===== config.mk =====
export PLATFORM = ihp-sg13g2
export DESIGN_NAME = popcount_stream_flat
export DESIGN_NICKNAME = d
export VERILOG_FILES = /design/src/rtl/popcount_pkg.sv /design/src/rtl/popcount_stream_if.sv /design/src/rtl/popcount_chunk.sv /design/src/rtl/popcount_stream.sv /design/src/flat_wrapper.sv
export SDC_FILE = /design/constraint.sdc
export NUM_CORES = 1
export LEC_CHECK = 0
export ABC_CLOCK_PERIOD_IN_PS = 2500
export BUFFER_PORTS_ARGS = -buffer_cell sg13g2_buf_2
export CAP_MARGIN = 15
export CORE_MARGIN = 35
export CORE_UTILIZATION = 55
export CTS_BUF_LIST = sg13g2_buf_2
export DETAILED_ROUTE_END_ITERATION = 12
export PLACE_DENSITY = 0.8
export SKIP_CTS_REPAIR_TIMING = 1
export SYNTH_ARGS = -nofsm -noshare
export SYNTH_HDL_FRONTEND = slang
export SYNTH_SLANG_ARGS = --single-unit

===== constraint.sdc =====
create_clock -name clk -period 2.5 [get_ports clk]
set_clock_uncertainty 0.2 [all_clocks]
set_input_delay 0.25 -clock clk [delete_from_list [all_inputs] [get_ports clk]]
set_output_delay 0.25 -clock clk [all_outputs]
set_load 0.02 [all_outputs]

===== src/rtl/popcount_pkg.sv =====
// Shared definitions for the streaming popcount: widths, mode encoding and
// the width helpers each instance uses to size its counters.
package popcount_pkg;

    localparam int unsigned DEF_DATA_W  = 32;
    localparam int unsigned DEF_CHUNK_W = 8;
    localparam int unsigned DEF_ACC_W   = 16;

    localparam logic MODE_WORD = 1'b0;
    localparam logic MODE_ACC  = 1'b1;

    // Smallest r such that 2**r >= value.
    function automatic int unsigned clog2(input int unsigned value);
        int unsigned r;
        r = 0;
        for (int i = 0; i < 32; i++) begin
            if ((64'(1) << i) < 64'(value)) begin
                r = 32'(i + 1);
            end
        end
        return r;
    endfunction

    function automatic int unsigned calc_chunks(input int unsigned data_w,
                                                input int unsigned chunk_w);
        return data_w / chunk_w;
    endfunction

    function automatic int unsigned calc_chunk_cnt_w(input int unsigned chunk_w);
        return clog2(chunk_w + 1);
    endfunction

    function automatic int unsigned calc_word_cnt_w(input int unsigned data_w);
        return clog2(data_w + 1);
    endfunction

endpackage


===== src/rtl/popcount_stream_if.sv =====
// Input-beat and result handshakes of the streaming popcount.
interface popcount_stream_if
    import popcount_pkg::*;
#(
    parameter int unsigned DATA_W = DEF_DATA_W,
    parameter int unsigned ACC_W  = DEF_ACC_W
);

    logic              in_valid;
    logic              in_ready;
    logic [DATA_W-1:0] in_data;
    logic              in_last;
    logic              in_mode;
    logic              out_valid;
    logic              out_ready;
    logic [ACC_W-1:0]  out_count;
    logic              out_sat;

    modport slave (
        input  in_valid, in_data, in_last, in_mode, out_ready,
        output in_ready, out_valid, out_count, out_sat
    );

    modport master (
        output in_valid, in_data, in_last, in_mode, out_ready,
        input  in_ready, out_valid, out_count, out_sat
    );

endinterface


===== src/rtl/popcount_chunk.sv =====
// Combinational set-bit counter for one CHUNK_W-bit slice of the input word.
module popcount_chunk
    import popcount_pkg::*;
#(
    parameter int unsigned CHUNK_W = DEF_CHUNK_W,
    parameter int unsigned CNT_W   = calc_chunk_cnt_w(CHUNK_W)
) (
    input  logic [CHUNK_W-1:0] i_data,
    output logic [CNT_W-1:0]   o_count_c
);

    always_comb begin
        o_count_c = '0;
        for (int i = 0; i < CHUNK_W; i++) begin
            o_count_c = o_count_c + CNT_W'(i_data[i]);
        end
    end

endmodule


===== src/rtl/popcount_stream.sv =====
// Two-stage streaming popcount: stage 1 registers per-chunk counts, stage 2
// sums them and emits per-word counts or saturating per-packet totals.
module popcount_stream
    import popcount_pkg::*;
#(
    parameter int unsigned DATA_W  = DEF_DATA_W,
    parameter int unsigned CHUNK_W = DEF_CHUNK_W,
    parameter int unsigned ACC_W   = DEF_ACC_W
) (
    input  logic             clk,
    input  logic             rst_n,
    popcount_stream_if.slave bus
);

    localparam int unsigned CHUNKS      = calc_chunks(DATA_W, CHUNK_W);
    localparam int unsigned CHUNK_CNT_W = calc_chunk_cnt_w(CHUNK_W);
    localparam int unsigned WORD_CNT_W  = calc_word_cnt_w(DATA_W);

    if (((DATA_W % CHUNK_W) != 0) || (ACC_W < WORD_CNT_W)) begin : g_param_err
        $error("popcount_stream: DATA_W must be a multiple of CHUNK_W and ACC_W must hold DATA_W");
    end

    logic                   w_advance;
    logic [CHUNK_CNT_W-1:0] w_chunk_cnt [CHUNKS];
    logic [CHUNK_CNT_W-1:0] r_s1_cnt    [CHUNKS];
    logic                   r_s1_valid;
    logic                   r_s1_mode;
    logic                   r_s1_last;

    logic [WORD_CNT_W-1:0]  w_word_cnt;
    logic [ACC_W:0]         w_acc_sum;
    logic                   w_acc_ovf;
    logic [ACC_W-1:0]       w_acc_clamped;

    logic [ACC_W-1:0]       r_acc;
    logic                   r_acc_sat;
    logic                   r_out_valid;
    logic [ACC_W-1:0]       r_out_count;
    logic                   r_out_sat;

    logic [ACC_W-1:0]       w_acc_nxt;
    logic                   w_acc_sat_nxt;
    logic                   w_out_valid_nxt;
    logic [ACC_W-1:0]       w_out_count_nxt;
    logic                   w_out_sat_nxt;

    // The whole pipeline moves together whenever the result slot can drain.
    assign w_advance    = !r_out_valid || bus.out_ready;
    assign bus.in_ready = w_advance;

    for (genvar g = 0; g < CHUNKS; g++) begin : g_chunk
        popcount_chunk #(
            .CHUNK_W (CHUNK_W),
            .CNT_W   (CHUNK_CNT_W)
        ) u_chunk (
            .i_data    (bus.in_data[g*CHUNK_W +: CHUNK_W]),
            .o_count_c (w_chunk_cnt[g])
        );
    end

    always_ff @(posedge clk) begin
        if (!rst_n) begin
            r_s1_valid <= 1'b0;
            r_s1_mode  <= MODE_WORD;
            r_s1_last  <= 1'b0;
            for (int i = 0; i < CHUNKS; i++) begin
                r_s1_cnt[i] <= '0;
            end
        end else if (w_advance) begin
            r_s1_valid <= bus.in_valid;
            r_s1_mode  <= bus.in_mode;
            r_s1_last  <= bus.in_last;
            r_s1_cnt   <= w_chunk_cnt;
        end
    end

    always_comb begin
        w_word_cnt = '0;
        for (int i = 0; i < CHUNKS; i++) begin
            w_word_cnt = w_word_cnt + WORD_CNT_W'(r_s1_cnt[i]);
        end
    end

    // One spare bit catches the carry; overflow clamps to all-ones.
    always_comb begin
        w_acc_sum     = {1'b0, r_acc} + (ACC_W+1)'(w_word_cnt);
        w_acc_ovf     = w_acc_sum[ACC_W];
        w_acc_clamped = w_acc_ovf ? {ACC_W{1'b1}} : w_acc_sum[ACC_W-1:0];
    end

    always_comb begin
        w_acc_nxt       = r_acc;
        w_acc_sat_nxt   = r_acc_sat;
        w_out_valid_nxt = r_out_valid;
        w_out_count_nxt = r_out_count;
        w_out_sat_nxt   = r_out_sat;
        if (w_advance) begin
            w_out_valid_nxt = 1'b0;
            if (r_s1_valid) begin
                if (r_s1_mode == MODE_WORD) begin
                    w_out_valid_nxt = 1'b1;
                    w_out_count_nxt = ACC_W'(w_word_cnt);
                    w_out_sat_nxt   = 1'b0;
                end else if (r_s1_last) begin
                    w_out_valid_nxt = 1'b1;
                    w_out_count_nxt = w_acc_clamped;
                    w_out_sat_nxt   = r_acc_sat | w_acc_ovf;
                    w_acc_nxt       = '0;
                    w_acc_sat_nxt   = 1'b0;
                end else begin
                    w_acc_nxt     = w_acc_clamped;
                    w_acc_sat_nxt = r_acc_sat | w_acc_ovf;
                end
            end
        end
    end

    always_ff @(posedge clk) begin
        if (!rst_n) begin
            r_acc       <= '0;
            r_acc_sat   <= 1'b0;
            r_out_valid <= 1'b0;
            r_out_count <= '0;
            r_out_sat   <= 1'b0;
        end else begin
            r_acc       <= w_acc_nxt;
            r_acc_sat   <= w_acc_sat_nxt;
            r_out_valid <= w_out_valid_nxt;
            r_out_count <= w_out_count_nxt;
            r_out_sat   <= w_out_sat_nxt;
        end
    end

    assign bus.out_valid = r_out_valid;
    assign bus.out_count = r_out_count;
    assign bus.out_sat   = r_out_sat;

endmodule


===== src/flat_wrapper.sv =====
// flat-port wrapper written by rule: the top's interface ports become plain ports
module popcount_stream_flat import popcount_pkg::*;
#(
    parameter int unsigned DATA_W  = DEF_DATA_W,
    parameter int unsigned CHUNK_W = DEF_CHUNK_W,
    parameter int unsigned ACC_W   = DEF_ACC_W
)
  (clk, rst_n, bus_in_valid, bus_in_data, bus_in_last, bus_in_mode, bus_out_ready, bus_in_ready, bus_out_valid, bus_out_count, bus_out_sat);
  popcount_stream_if #(.DATA_W(DATA_W), .ACC_W(ACC_W)) bus_i ();
  input  logic clk;
  input  logic rst_n;
  input wire logic [$bits(bus_i.in_valid)-1:0] bus_in_valid;
  input wire logic [$bits(bus_i.in_data)-1:0] bus_in_data;
  input wire logic [$bits(bus_i.in_last)-1:0] bus_in_last;
  input wire logic [$bits(bus_i.in_mode)-1:0] bus_in_mode;
  input wire logic [$bits(bus_i.out_ready)-1:0] bus_out_ready;
  output wire logic [$bits(bus_i.in_ready)-1:0] bus_in_ready;
  output wire logic [$bits(bus_i.out_valid)-1:0] bus_out_valid;
  output wire logic [$bits(bus_i.out_count)-1:0] bus_out_count;
  output wire logic [$bits(bus_i.out_sat)-1:0] bus_out_sat;
  assign bus_i.in_valid = bus_in_valid;
  assign bus_i.in_data = bus_in_data;
  assign bus_i.in_last = bus_in_last;
  assign bus_i.in_mode = bus_in_mode;
  assign bus_i.out_ready = bus_out_ready;
  assign bus_in_ready = bus_i.in_ready;
  assign bus_out_valid = bus_i.out_valid;
  assign bus_out_count = bus_i.out_count;
  assign bus_out_sat = bus_i.out_sat;
  popcount_stream #(.DATA_W(DATA_W), .CHUNK_W(CHUNK_W), .ACC_W(ACC_W)) u_core (.clk(clk), .rst_n(rst_n), .bus(bus_i));
endmodule

## Word-level counts from Yosys, hierarchy flattened

Cells that the tools add are included.
Widths: inputs -> output; s select.

| storage, ports and cells | value |
|---|---|
| flip-flop bits (word level) | 54 |
| input bits | 38 |
| output and inout port bits | 19 |

| operators by class | value |
|---|---|
| add/sub/neg operators | 32 |
| equal/unequal tests | 1 |
| multiplexer cells | 10 |
| bitwise gates (word level) | 1 |
| reduce and logical (&&, ||, !) cells | 4 |

Operator list:

| cell | number |
|---|---|
| $add 4x1->4 | 16 |
| $mux 16 | 4 |
| $add 16x6->17 | 1 |
| $add 3x1->4 | 4 |
| $add 2x1->3 | 4 |
| $add 6x4->6 | 2 |
| $add 1x1->2 | 4 |
| $mux 1 | 6 |
| $reduce_and 3->1 | 2 |
| $add 4x4->5 | 1 |
| $ne 2x2->1 const B | 1 |
| $logic_not 1->1 | 1 |
| $logic_or 1x1->1 | 1 |
| $or 1x1->1 | 1 |

## Logic depth before layout (Yosys ltp)

Gate-level depths: netlist of the first run.

| depth | value |
|---|---|
| depth in word-level cells | 7 |
| depth in mapped cells | 18 |

## Modules after synthesis

A second synthesis of the first run with hierarchy kept.

| unflattened totals | value |
|---|---|
| cell total of the unflattened synthesis | 689 |
| area total of the unflattened synthesis | 9276.8 µm² |

Modules (own cells, without submodules):

| module | instances | cells an instance | area each (µm²) | seq. area each (µm²) |
|---|---|---|---|---|
| popcount_stream | 1 | 525 | 7549.6 | 2645.4 |
| popcount_chunk | 4 | 41 | 431.8 | 0.0 |

## Worst setup path before layout of the first run

OpenSTA, ideal clock, no wires.

| path | value |
|---|---|
| path kind | reg2reg |
| start | reg u_core.r_s1_cnt[8] (netlist name) |
| end | reg u_core.r_out_count[8] (netlist: u_core.bus.out_count[8]) |
| library setup time | 0.119 ns |
| data arrival time | 2.289 ns |
| slack | -0.107 ns |
| stages on the path, launching flop included | 17 |
| path buffers | 3 |
| path through | dfrbpq_1 xnor2_1 o21ai_1 buf_4 xnor2_1 xor2_1 a221oi_1 o21ai_1 a221oi_1 a21o_1 o21ai_1 buf_2 a22oi_1 buf_4 mux2_1 a22oi_1 inv_1 |

| between the ends | value |
|---|---|
| word-level cells in the longest chain between the ends | 7 |

RTL lines:

| item | RTL line | RTL |
|---|---|---|
| from (decl) | popcount_stream.sv:25 | `logic [CHUNK_CNT_W-1:0] r_s1_cnt [CHUNKS];` |
| from (signal assigned) | popcount_stream.sv:73 | `r_s1_cnt <= w_chunk_cnt;` |
| $add 4x4->5 | popcount_stream.sv:80 | `w_word_cnt = w_word_cnt + WORD_CNT_W'(r_s1_cnt[i]);` |
| $add 6x4->6 (2 in a row) | popcount_stream.sv:80 |  |
| $add 16x6->17 | popcount_stream.sv:86 | `w_acc_sum = {1'b0, r_acc} + (ACC_W+1)'(w_word_cnt);` |
| $mux 16 | popcount_stream.sv:88 | `w_acc_clamped = w_acc_ovf ? {ACC_W{1'b1}} : w_acc_sum[ACC_W-1:0];` |
| $mux 16 | popcount_stream.sv:104 | `end else if (r_s1_last) begin` |
| $mux 16 | popcount_stream.sv:100 | `if (r_s1_mode == MODE_WORD) begin` |
| to (signal assigned) | popcount_stream.sv:129 | `r_out_count <= w_out_count_nxt;` |
| to (decl) | popcount_stream.sv:38 | `logic [ACC_W-1:0] r_out_count;` |

No other way between the ends. The select of a mux whose other input is x is not followed.
A chain may end at the register's enable or synchronous reset.

## Final worst setup path of the first run

| path | value |
|---|---|
| start | reg u_core.r_s1_cnt[8] (netlist name) |
| end | reg u_core.r_acc[11] |

| between the ends | value |
|---|---|
| word-level cells in the longest chain between the ends | 6 |

RTL lines:

| item | RTL line | RTL |
|---|---|---|
| $add 4x4->5 | popcount_stream.sv:80 |  |
| $add 6x4->6 (2 in a row) | popcount_stream.sv:80 |  |
| $add 16x6->17 | popcount_stream.sv:86 |  |
| $mux 16 | popcount_stream.sv:88 |  |
| $mux 16 | popcount_stream.sv:104 |  |
| to (signal assigned) | popcount_stream.sv:126 | `r_acc <= w_acc_nxt;` |
| to (decl) | popcount_stream.sv:35 | `logic [ACC_W-1:0] r_acc;` |

No other way between the ends.

==> results of run 1 <==
[state kept, by name (all words and copies together) (netlist names)]
register              count
u_core.bus.out_count     16
u_core.bus.out_sat        1
u_core.bus.out_valid      1
u_core.r_acc             16
u_core.r_acc_sat          1
u_core.r_s1_cnt          16
u_core.r_s1_last          1
u_core.r_s1_mode          1
u_core.r_s1_valid         1
[cells in the final DEF, fill, tap and decap left out, drive strengths merged, types with 11 or more instances in the layout]
cell type	count
a22oi	11
o21ai	67
xor2	11
nand2b	14
a21oi	46
tiehi	54
buf	168
nand3	29
nand2	65
nor3	25
inv	32
a221oi	16
dfrbpq	54
and2	25
xnor2	49
nor2	61
[power breakdown]
part / total [mW] / switching (mW) / internal, mW
sequential: 1.26 / 0.0328 / 1.23
clock: 0.266 / 0.191 / 0.0747
combinational: 0.843 / 0.474 / 0.369
[path summary, 6_finish.rpt]
check             slack [ns]                   to               start  cells after the start
setup / recovery       -0.23     u_core.r_acc[11]  u_core.r_s1_cnt[8]                     17
hold / removal          0.08  u_core.r_s1_cnt[15]      bus_in_data[4]                      4
setup reg to reg       -0.23     u_core.r_acc[11]  u_core.r_s1_cnt[8]                     17
hold reg to reg         0.09   u_core.bus.out_sat  u_core.bus.out_sat                      2
[logic make-up after synthesis]
logic type      Yosys count
buf+inv                  66
other cells               1
mux                       8
xor+xnor                 60
compound gates          147
flops                    54
simple gates            258
[routing by layer]
metal	up-vias	part of all wire, %	GRT usage (%)
Metal1	2393	-	-
Metal2	2042	52	15.2
Metal3	165	43	10.1
Metal4	5	4.0	0
Metal5	-	0.11	0
[critical path, stage by stage (launching register included)]
cell and delay (ns):
dfrbpq_2 0.23, xnor2_1 0.11, o21ai_1 0.14, buf_2 0.14, nor3_1 0.05, or4_1 0.24, xnor2_1 0.15, o21ai_1 0.21
buf_1 0.13, and3_1 0.13, a22oi_1 0.09, o21ai_1 0.08, a22oi_1 0.14, buf_2 0.14, nor2_2 0.15, buf_1 0.11
nand4_1 0.11, a21oi_1 0.08
[stage by stage]
stage | total power, mW | setup WS [ns] | area, um2 | TNS [ns]
floorplan | 1.83 | -0.0870 | 8220 | -0.878
global placement | 2.03 | 0.00261 | 9080 | 0
detailed placement | 2.07 | -0.160 | 9080 | -2.88
CTS | 2.32 | -0.184 | 9180 | -3.78
global route | 2.49 | -0.399 | 9530 | -11.08
finish | 2.37 | -0.230 | 9530 | -5.51
[area by class of cell]
cell class / instances / area [um2]
sequential: 54 / 2660
clock buffer: 9 / 81.6
fill: 664 / 3960
timing repair buffer: 163 / 1430
clock inverter: 2 / 10.9
multi-input combinational: 473 / 4800
tie: 54 / 392
inverter: 30 / 163
==> impl_results.md, run 1 <==
* Outcome: finished with violations
* Violated checks: setup timing
* CTS tree: built
* XOR/XNOR Fraction of Synth Area at 11.1%
* Clock Latency Late Sink at around 0.27 ns
* Post-synthesis mux area share at 1.86%
* DR vias at 4605
* GR Util All Layers at approximately 6.2%
* Antenna diodes at 0
* Die ar. at roughly 0.036 mm2
* Worst setup SP type: flip-flop
* Largest net degree at the start of global routing at 9
* Worst-path fanout max at 8
* Fmax at around 0.37 GHz
* Distinct cells, synth at 32
* Core area at 0.0135 mm2
* Routed wire length at ~18000 um
* Vias/cell at 5.87
* Share of cells above drive strength 1 at 14.4%
* Critical Path Sink Type: flip-flop
* Mapped Cells at 594
* DP HPWL at 14200 um
* Longest Clk Path Bufs at 2
* Period utilization at 109%
* CTS H-Tree Depth at 3
* Hold crit path type: in2reg
* DRC Markers at 0
* Top cells by area, synth: dfrbpq_1 (34%), xnor2_1 (9.1%), o21ai_1 (7.8%)
* Arr. time, crit path at 2.68 ns
* Yosys top cell area share at 33.8%
* Area Growth Syn to Fin at 21.9%
* PwrDens at 248 mW/mm2
* Core Util, Final at 70.6%
* Crit path time final at 2.73 ns
* Final Non-Filler Cells at 785
* Final setup violation count at 34
* # clock sinks at 54
* Post-synth top area cell: dfrbpq_1
* Rows at 30
* Slew Limit Headroom at 78.3%
* Fin worst setup slack at -0.230 ns
* Detailed Routing Iterations Pass 1 at 4
* Sequential share of the synthesized area at 33.8%
* Antenna viol nets, final at 0
* Final GP Congestion at 0.524
* Largest family of logic cells by synthesized area: simple AND/OR/NAND/NOR gates
* Lkg Pwr at a little under 300 nW
* NumNets Final at 823
* Avg Inst Size Synth at 13.2 um2
* Clk pin slew, worst setup/hold paths at 0.09 ns
* Total grt overflow at 0
* Initial drt markers at 285
* Root Buffer: buf_2
* RSZ-0062 raised after global routing: yes
* Crit path kind: reg2reg
* Main synth FF type: dfrbpq_1
* Routed length per instance at 22.4 um
* Metal4 wire length at 701 um
* Wl on Metal2 at 9220 um
* Post-Syn Area at 0.00782 mm2
* Metal3 wire len at between 7000 and 8000 um
* Initial antenna violation count at 0
* Peak supply drop at about 5.3 mV
* Simple-Gate Fraction of Synth Area at between 20% and 30%
* Required @ worst endpoint at 2.45 ns
* Register bit total from synthesis at 54
* Die width at 189 um
* Top post-synthesis cells by count: o21ai_1 (67), nand2_1 (65), nor2_1 (57)
* Compound-Gate Fraction of Synth Area at 18.7%
* Starting Density at 58.0%
* Slew Limit Fails at 0
* Maxcap violations at 0
* Final hold vios at 0
* # Taps at 0
* IO Pins at 57
* Fin Hold WS at 0.0796 ns
* Most frequent cell after synthesis: o21ai_1
* Clock buffer count from CTS at 9
* Slew @ Worst Pin at 0.544 ns
* PortBufs at 56
* Max-fanout violation count at 0
* Ys Warns at 1
* Placed cell count at 750
* Vias in the first global route at 4304
* First-pass GRT wire length at 26900 um
* Chip height at 189 um
Note: power is estimated with default switching activity, not from simulation.
==> run 2: changes to the inputs <==
--- a/config.mk
+++ b/config.mk
@@ -5,11 +5,12 @@
 export SDC_FILE = /design/constraint.sdc
 export NUM_CORES = 1
 export LEC_CHECK = 0
+export ABC_AREA = 1
 export ABC_CLOCK_PERIOD_IN_PS = 2500
 export BUFFER_PORTS_ARGS = -buffer_cell sg13g2_buf_2
 export CAP_MARGIN = 15
 export CORE_MARGIN = 35
-export CORE_UTILIZATION = 55
+export CORE_UTILIZATION = 54
 export CTS_BUF_LIST = sg13g2_buf_2
 export DETAILED_ROUTE_END_ITERATION = 12
 export PLACE_DENSITY = 0.8
==> impl_results.md, run 2 <==
* Post-Syn Area at 0.00683 mm2
* Fin Hold WS at 0.0622 ns
* Largest net degree at the start of global routing at 9
* Post-synth top area cell: dfrbpq_1
* # clock sinks at 54
* Most frequent cell after synthesis: nand2_1
* Worst-path fanout max at 7
* Final setup violation count at 34
* # Taps at 0
* Crit path kind: reg2reg
* NumNets Final at 743
* Top post-synthesis cells by count: nand2_1 (111), a21oi_1 (69), inv_1 (57)
* Max incr delay on CP at 0.22 ns
* IO Pins at between 50 and 60
* Crit-path leading delay family: simple AND/OR/NAND/NOR gates
* Top cells by area, synth: dfrbpq_1 (39%), nand2_1 (12%), xnor2_1 (9.6%)
* Slowest CP cell: dfrbpq_1
* Distinct cells, synth at 27
* DP HPWL at 11500 um
* DR vias at 3713
* Die ar. at 0.0333 mm2
* Total grt overflow at 0
* Violated checks: setup timing
* Vias in the first global route at 3685
* Vias/cell at 5.23
* Arr. time, crit path at ~2.7 ns
* Rows at 29
* Slew Limit Fails at 0
* Commonest non-fill, non-tap cell in the layout: nand2_1
* CTS tree: built
* Slew @ Worst Pin at about 0.22 ns
* Sequential share of the synthesized area at 38.7%
* Commonest non-fill, non-tap cells in the layout: nand2_1 (100), buf_2 (73), a21oi_1 (63), inv_1 (59), buf_1 (59)
* Detailed Routing Iterations Pass 1 at 4
* Antenna viol nets, final at 0
* Ys Warns at 1
* Clock buffer count from CTS at 9
* Final hold vios at 0
* Maxcap violations at 0
* CTS H-Tree Depth at 3
* # fillers at 625
* Crit-path most repeated cell: nand2_2
* Die width at between 150 and 200 um
* Routed wire length at 14100 um
* Yosys top cell area share at 38.7%
* First-pass GRT wire length at 22000 um
* Wl on Metal2 at 7820 um
* Hold crit path type: in2reg
* PortBufs at 56
* Critical Path Sink Type: flip-flop
* Share of cells above drive strength 1 at between 10% and 20%
* Required @ worst endpoint at 2.44 ns
* Design area at 0.00847 mm2
* Register bit total from synthesis at 54
* Fmax at roughly 0.36 GHz
* Mapped Cells at 528
* Main synth FF type: dfrbpq_1
* Slew Limit Headroom at 91.1%
* Initial antenna violation count at 0
* Longest Clk Path Bufs at 2
* Routed length per instance at between 15 and 20 um
* DRC Markers at 0
* Fin worst setup slack at -0.299 ns
* PwrDens at 288 mW/mm2
* Area Growth Syn to Fin at 23.9%
* Footprint of the multi-input gates at between 0.003 and 0.004 mm2
* Initial drt markers at 152
* Peak supply drop at ~6.2 mV
* GR Util All Layers at 5.56%
* Worst setup SP type: flip-flop
* Final GP Congestion at 0.508
* Period utilization at 112%
* Root Buffer: buf_2
* Antenna diodes at 0
* Metal4 wire length at roughly 700 um
* Max-fanout violation count at 0
* Starting Density at a little under three fifths
* Placed Instance Area at 0.00806 mm2
* Crit path time final at around 2.8 ns
* CP Buf/Inv Count at 5
* Avg Inst Size Synth at 12.9 um2
* Core area at 0.0123 mm2
* Clk pin slew, worst setup/hold paths at 0.09 ns
* Lkg Pwr at 283 nW
* Metal3 wire len at 5550 um
* RSZ-0062 raised after global routing: yes
* Chip height at 183 um
* Clock Latency Late Sink at 0.27 ns
* Outcome: finished with violations
* FF+latch area at 0.00265 mm2
==> run 2: cell count changes in the layout (fill, tap and decap cells not counted), moves of 25 or more <==
cell / before / now
nand2_2: 2 / 27
o21ai_1: 67 / 35
inv_1: 32 / 59
nand2_1: 63 / 100
a21oi_1: 38 / 63
buf_1: 84 / 59
==> run 2: cell type report <==
cell class                 instances  share of cell area, %
clock buffer                      14                   1.50
sequential                        54                   31.3
multi-input combinational        395                   44.8
tie                               54                   4.63
timing repair buffer             130                   13.6
inverter                          61                   4.01
clock inverter                     2                  0.129
==> run 2: power breakdown <==
group	total, mW	switching, mW	internal (mW)
combinational	0.861	0.483	0.378
clock	0.306	0.193	0.112
sequential	1.27	0.0330	1.24
total	2.44	0.709	1.73
==> run 2: cell families after synthesis <==
family	count (synthesis)	share of synthesized area, %
buffers and inverters	78	6.88
and+or+nand+nor	230	27.6
xor gates and xnor gates	52	11.0
DFF	54	38.7
AOI/OAI and AO/OA	113	15.7
other	1	0.106
==> run 2: per-layer routing <==
metal   up-vias  part of all wire, %  global-route usage (%)
Metal1     2023                    -                       -
Metal2     1565                   55                    14.8
Metal3      123                   39                    8.17
Metal4        2                  5.0                       0
Metal5        -                 0.19                       0
==> run 2: final timing paths <==
kind	from	end	slack, ns	cells after the start
worst min register to register	u_core.bus.out_count[2]	u_core.bus.out_count[2]	0.12	2
worst min-delay path	bus_out_ready	u_core.bus.out_valid	0.06	4
worst max register to register	u_core.r_s1_cnt[10]	u_core.bus.out_count[5]	-0.30	26
worst max-delay path	u_core.r_s1_cnt[10]	u_core.bus.out_count[5]	-0.30	26
==> run 2: tightest hold or removal path: cells and delay by family <==
family                 cells  cell delay, ns
AND/OR/NAND/NOR            1            0.04
buffers and inverters      2            0.13
AO/OA/AOI/OAI              1            0.08
==> run 2: metrics by stage <==
stage | utilization, % | setup TNS, ns | total power [mW] | worst slack, ns | cells
final | 68.8 | -9.01 | 2.44 | -0.299 | 710
after global routing | 68.8 | -17.27 | 2.57 | -0.552 | 710
after CTS | 66.5 | -5.35 | 2.38 | -0.201 | 696
after detailed placement | 65.4 | -4.63 | 2.10 | -0.189 | 680
after global placement | 65.4 | -0.176 | 2.06 | -0.0396 | 680
after floorplan | - | -1.37 | 1.88 | -0.0834 | 581
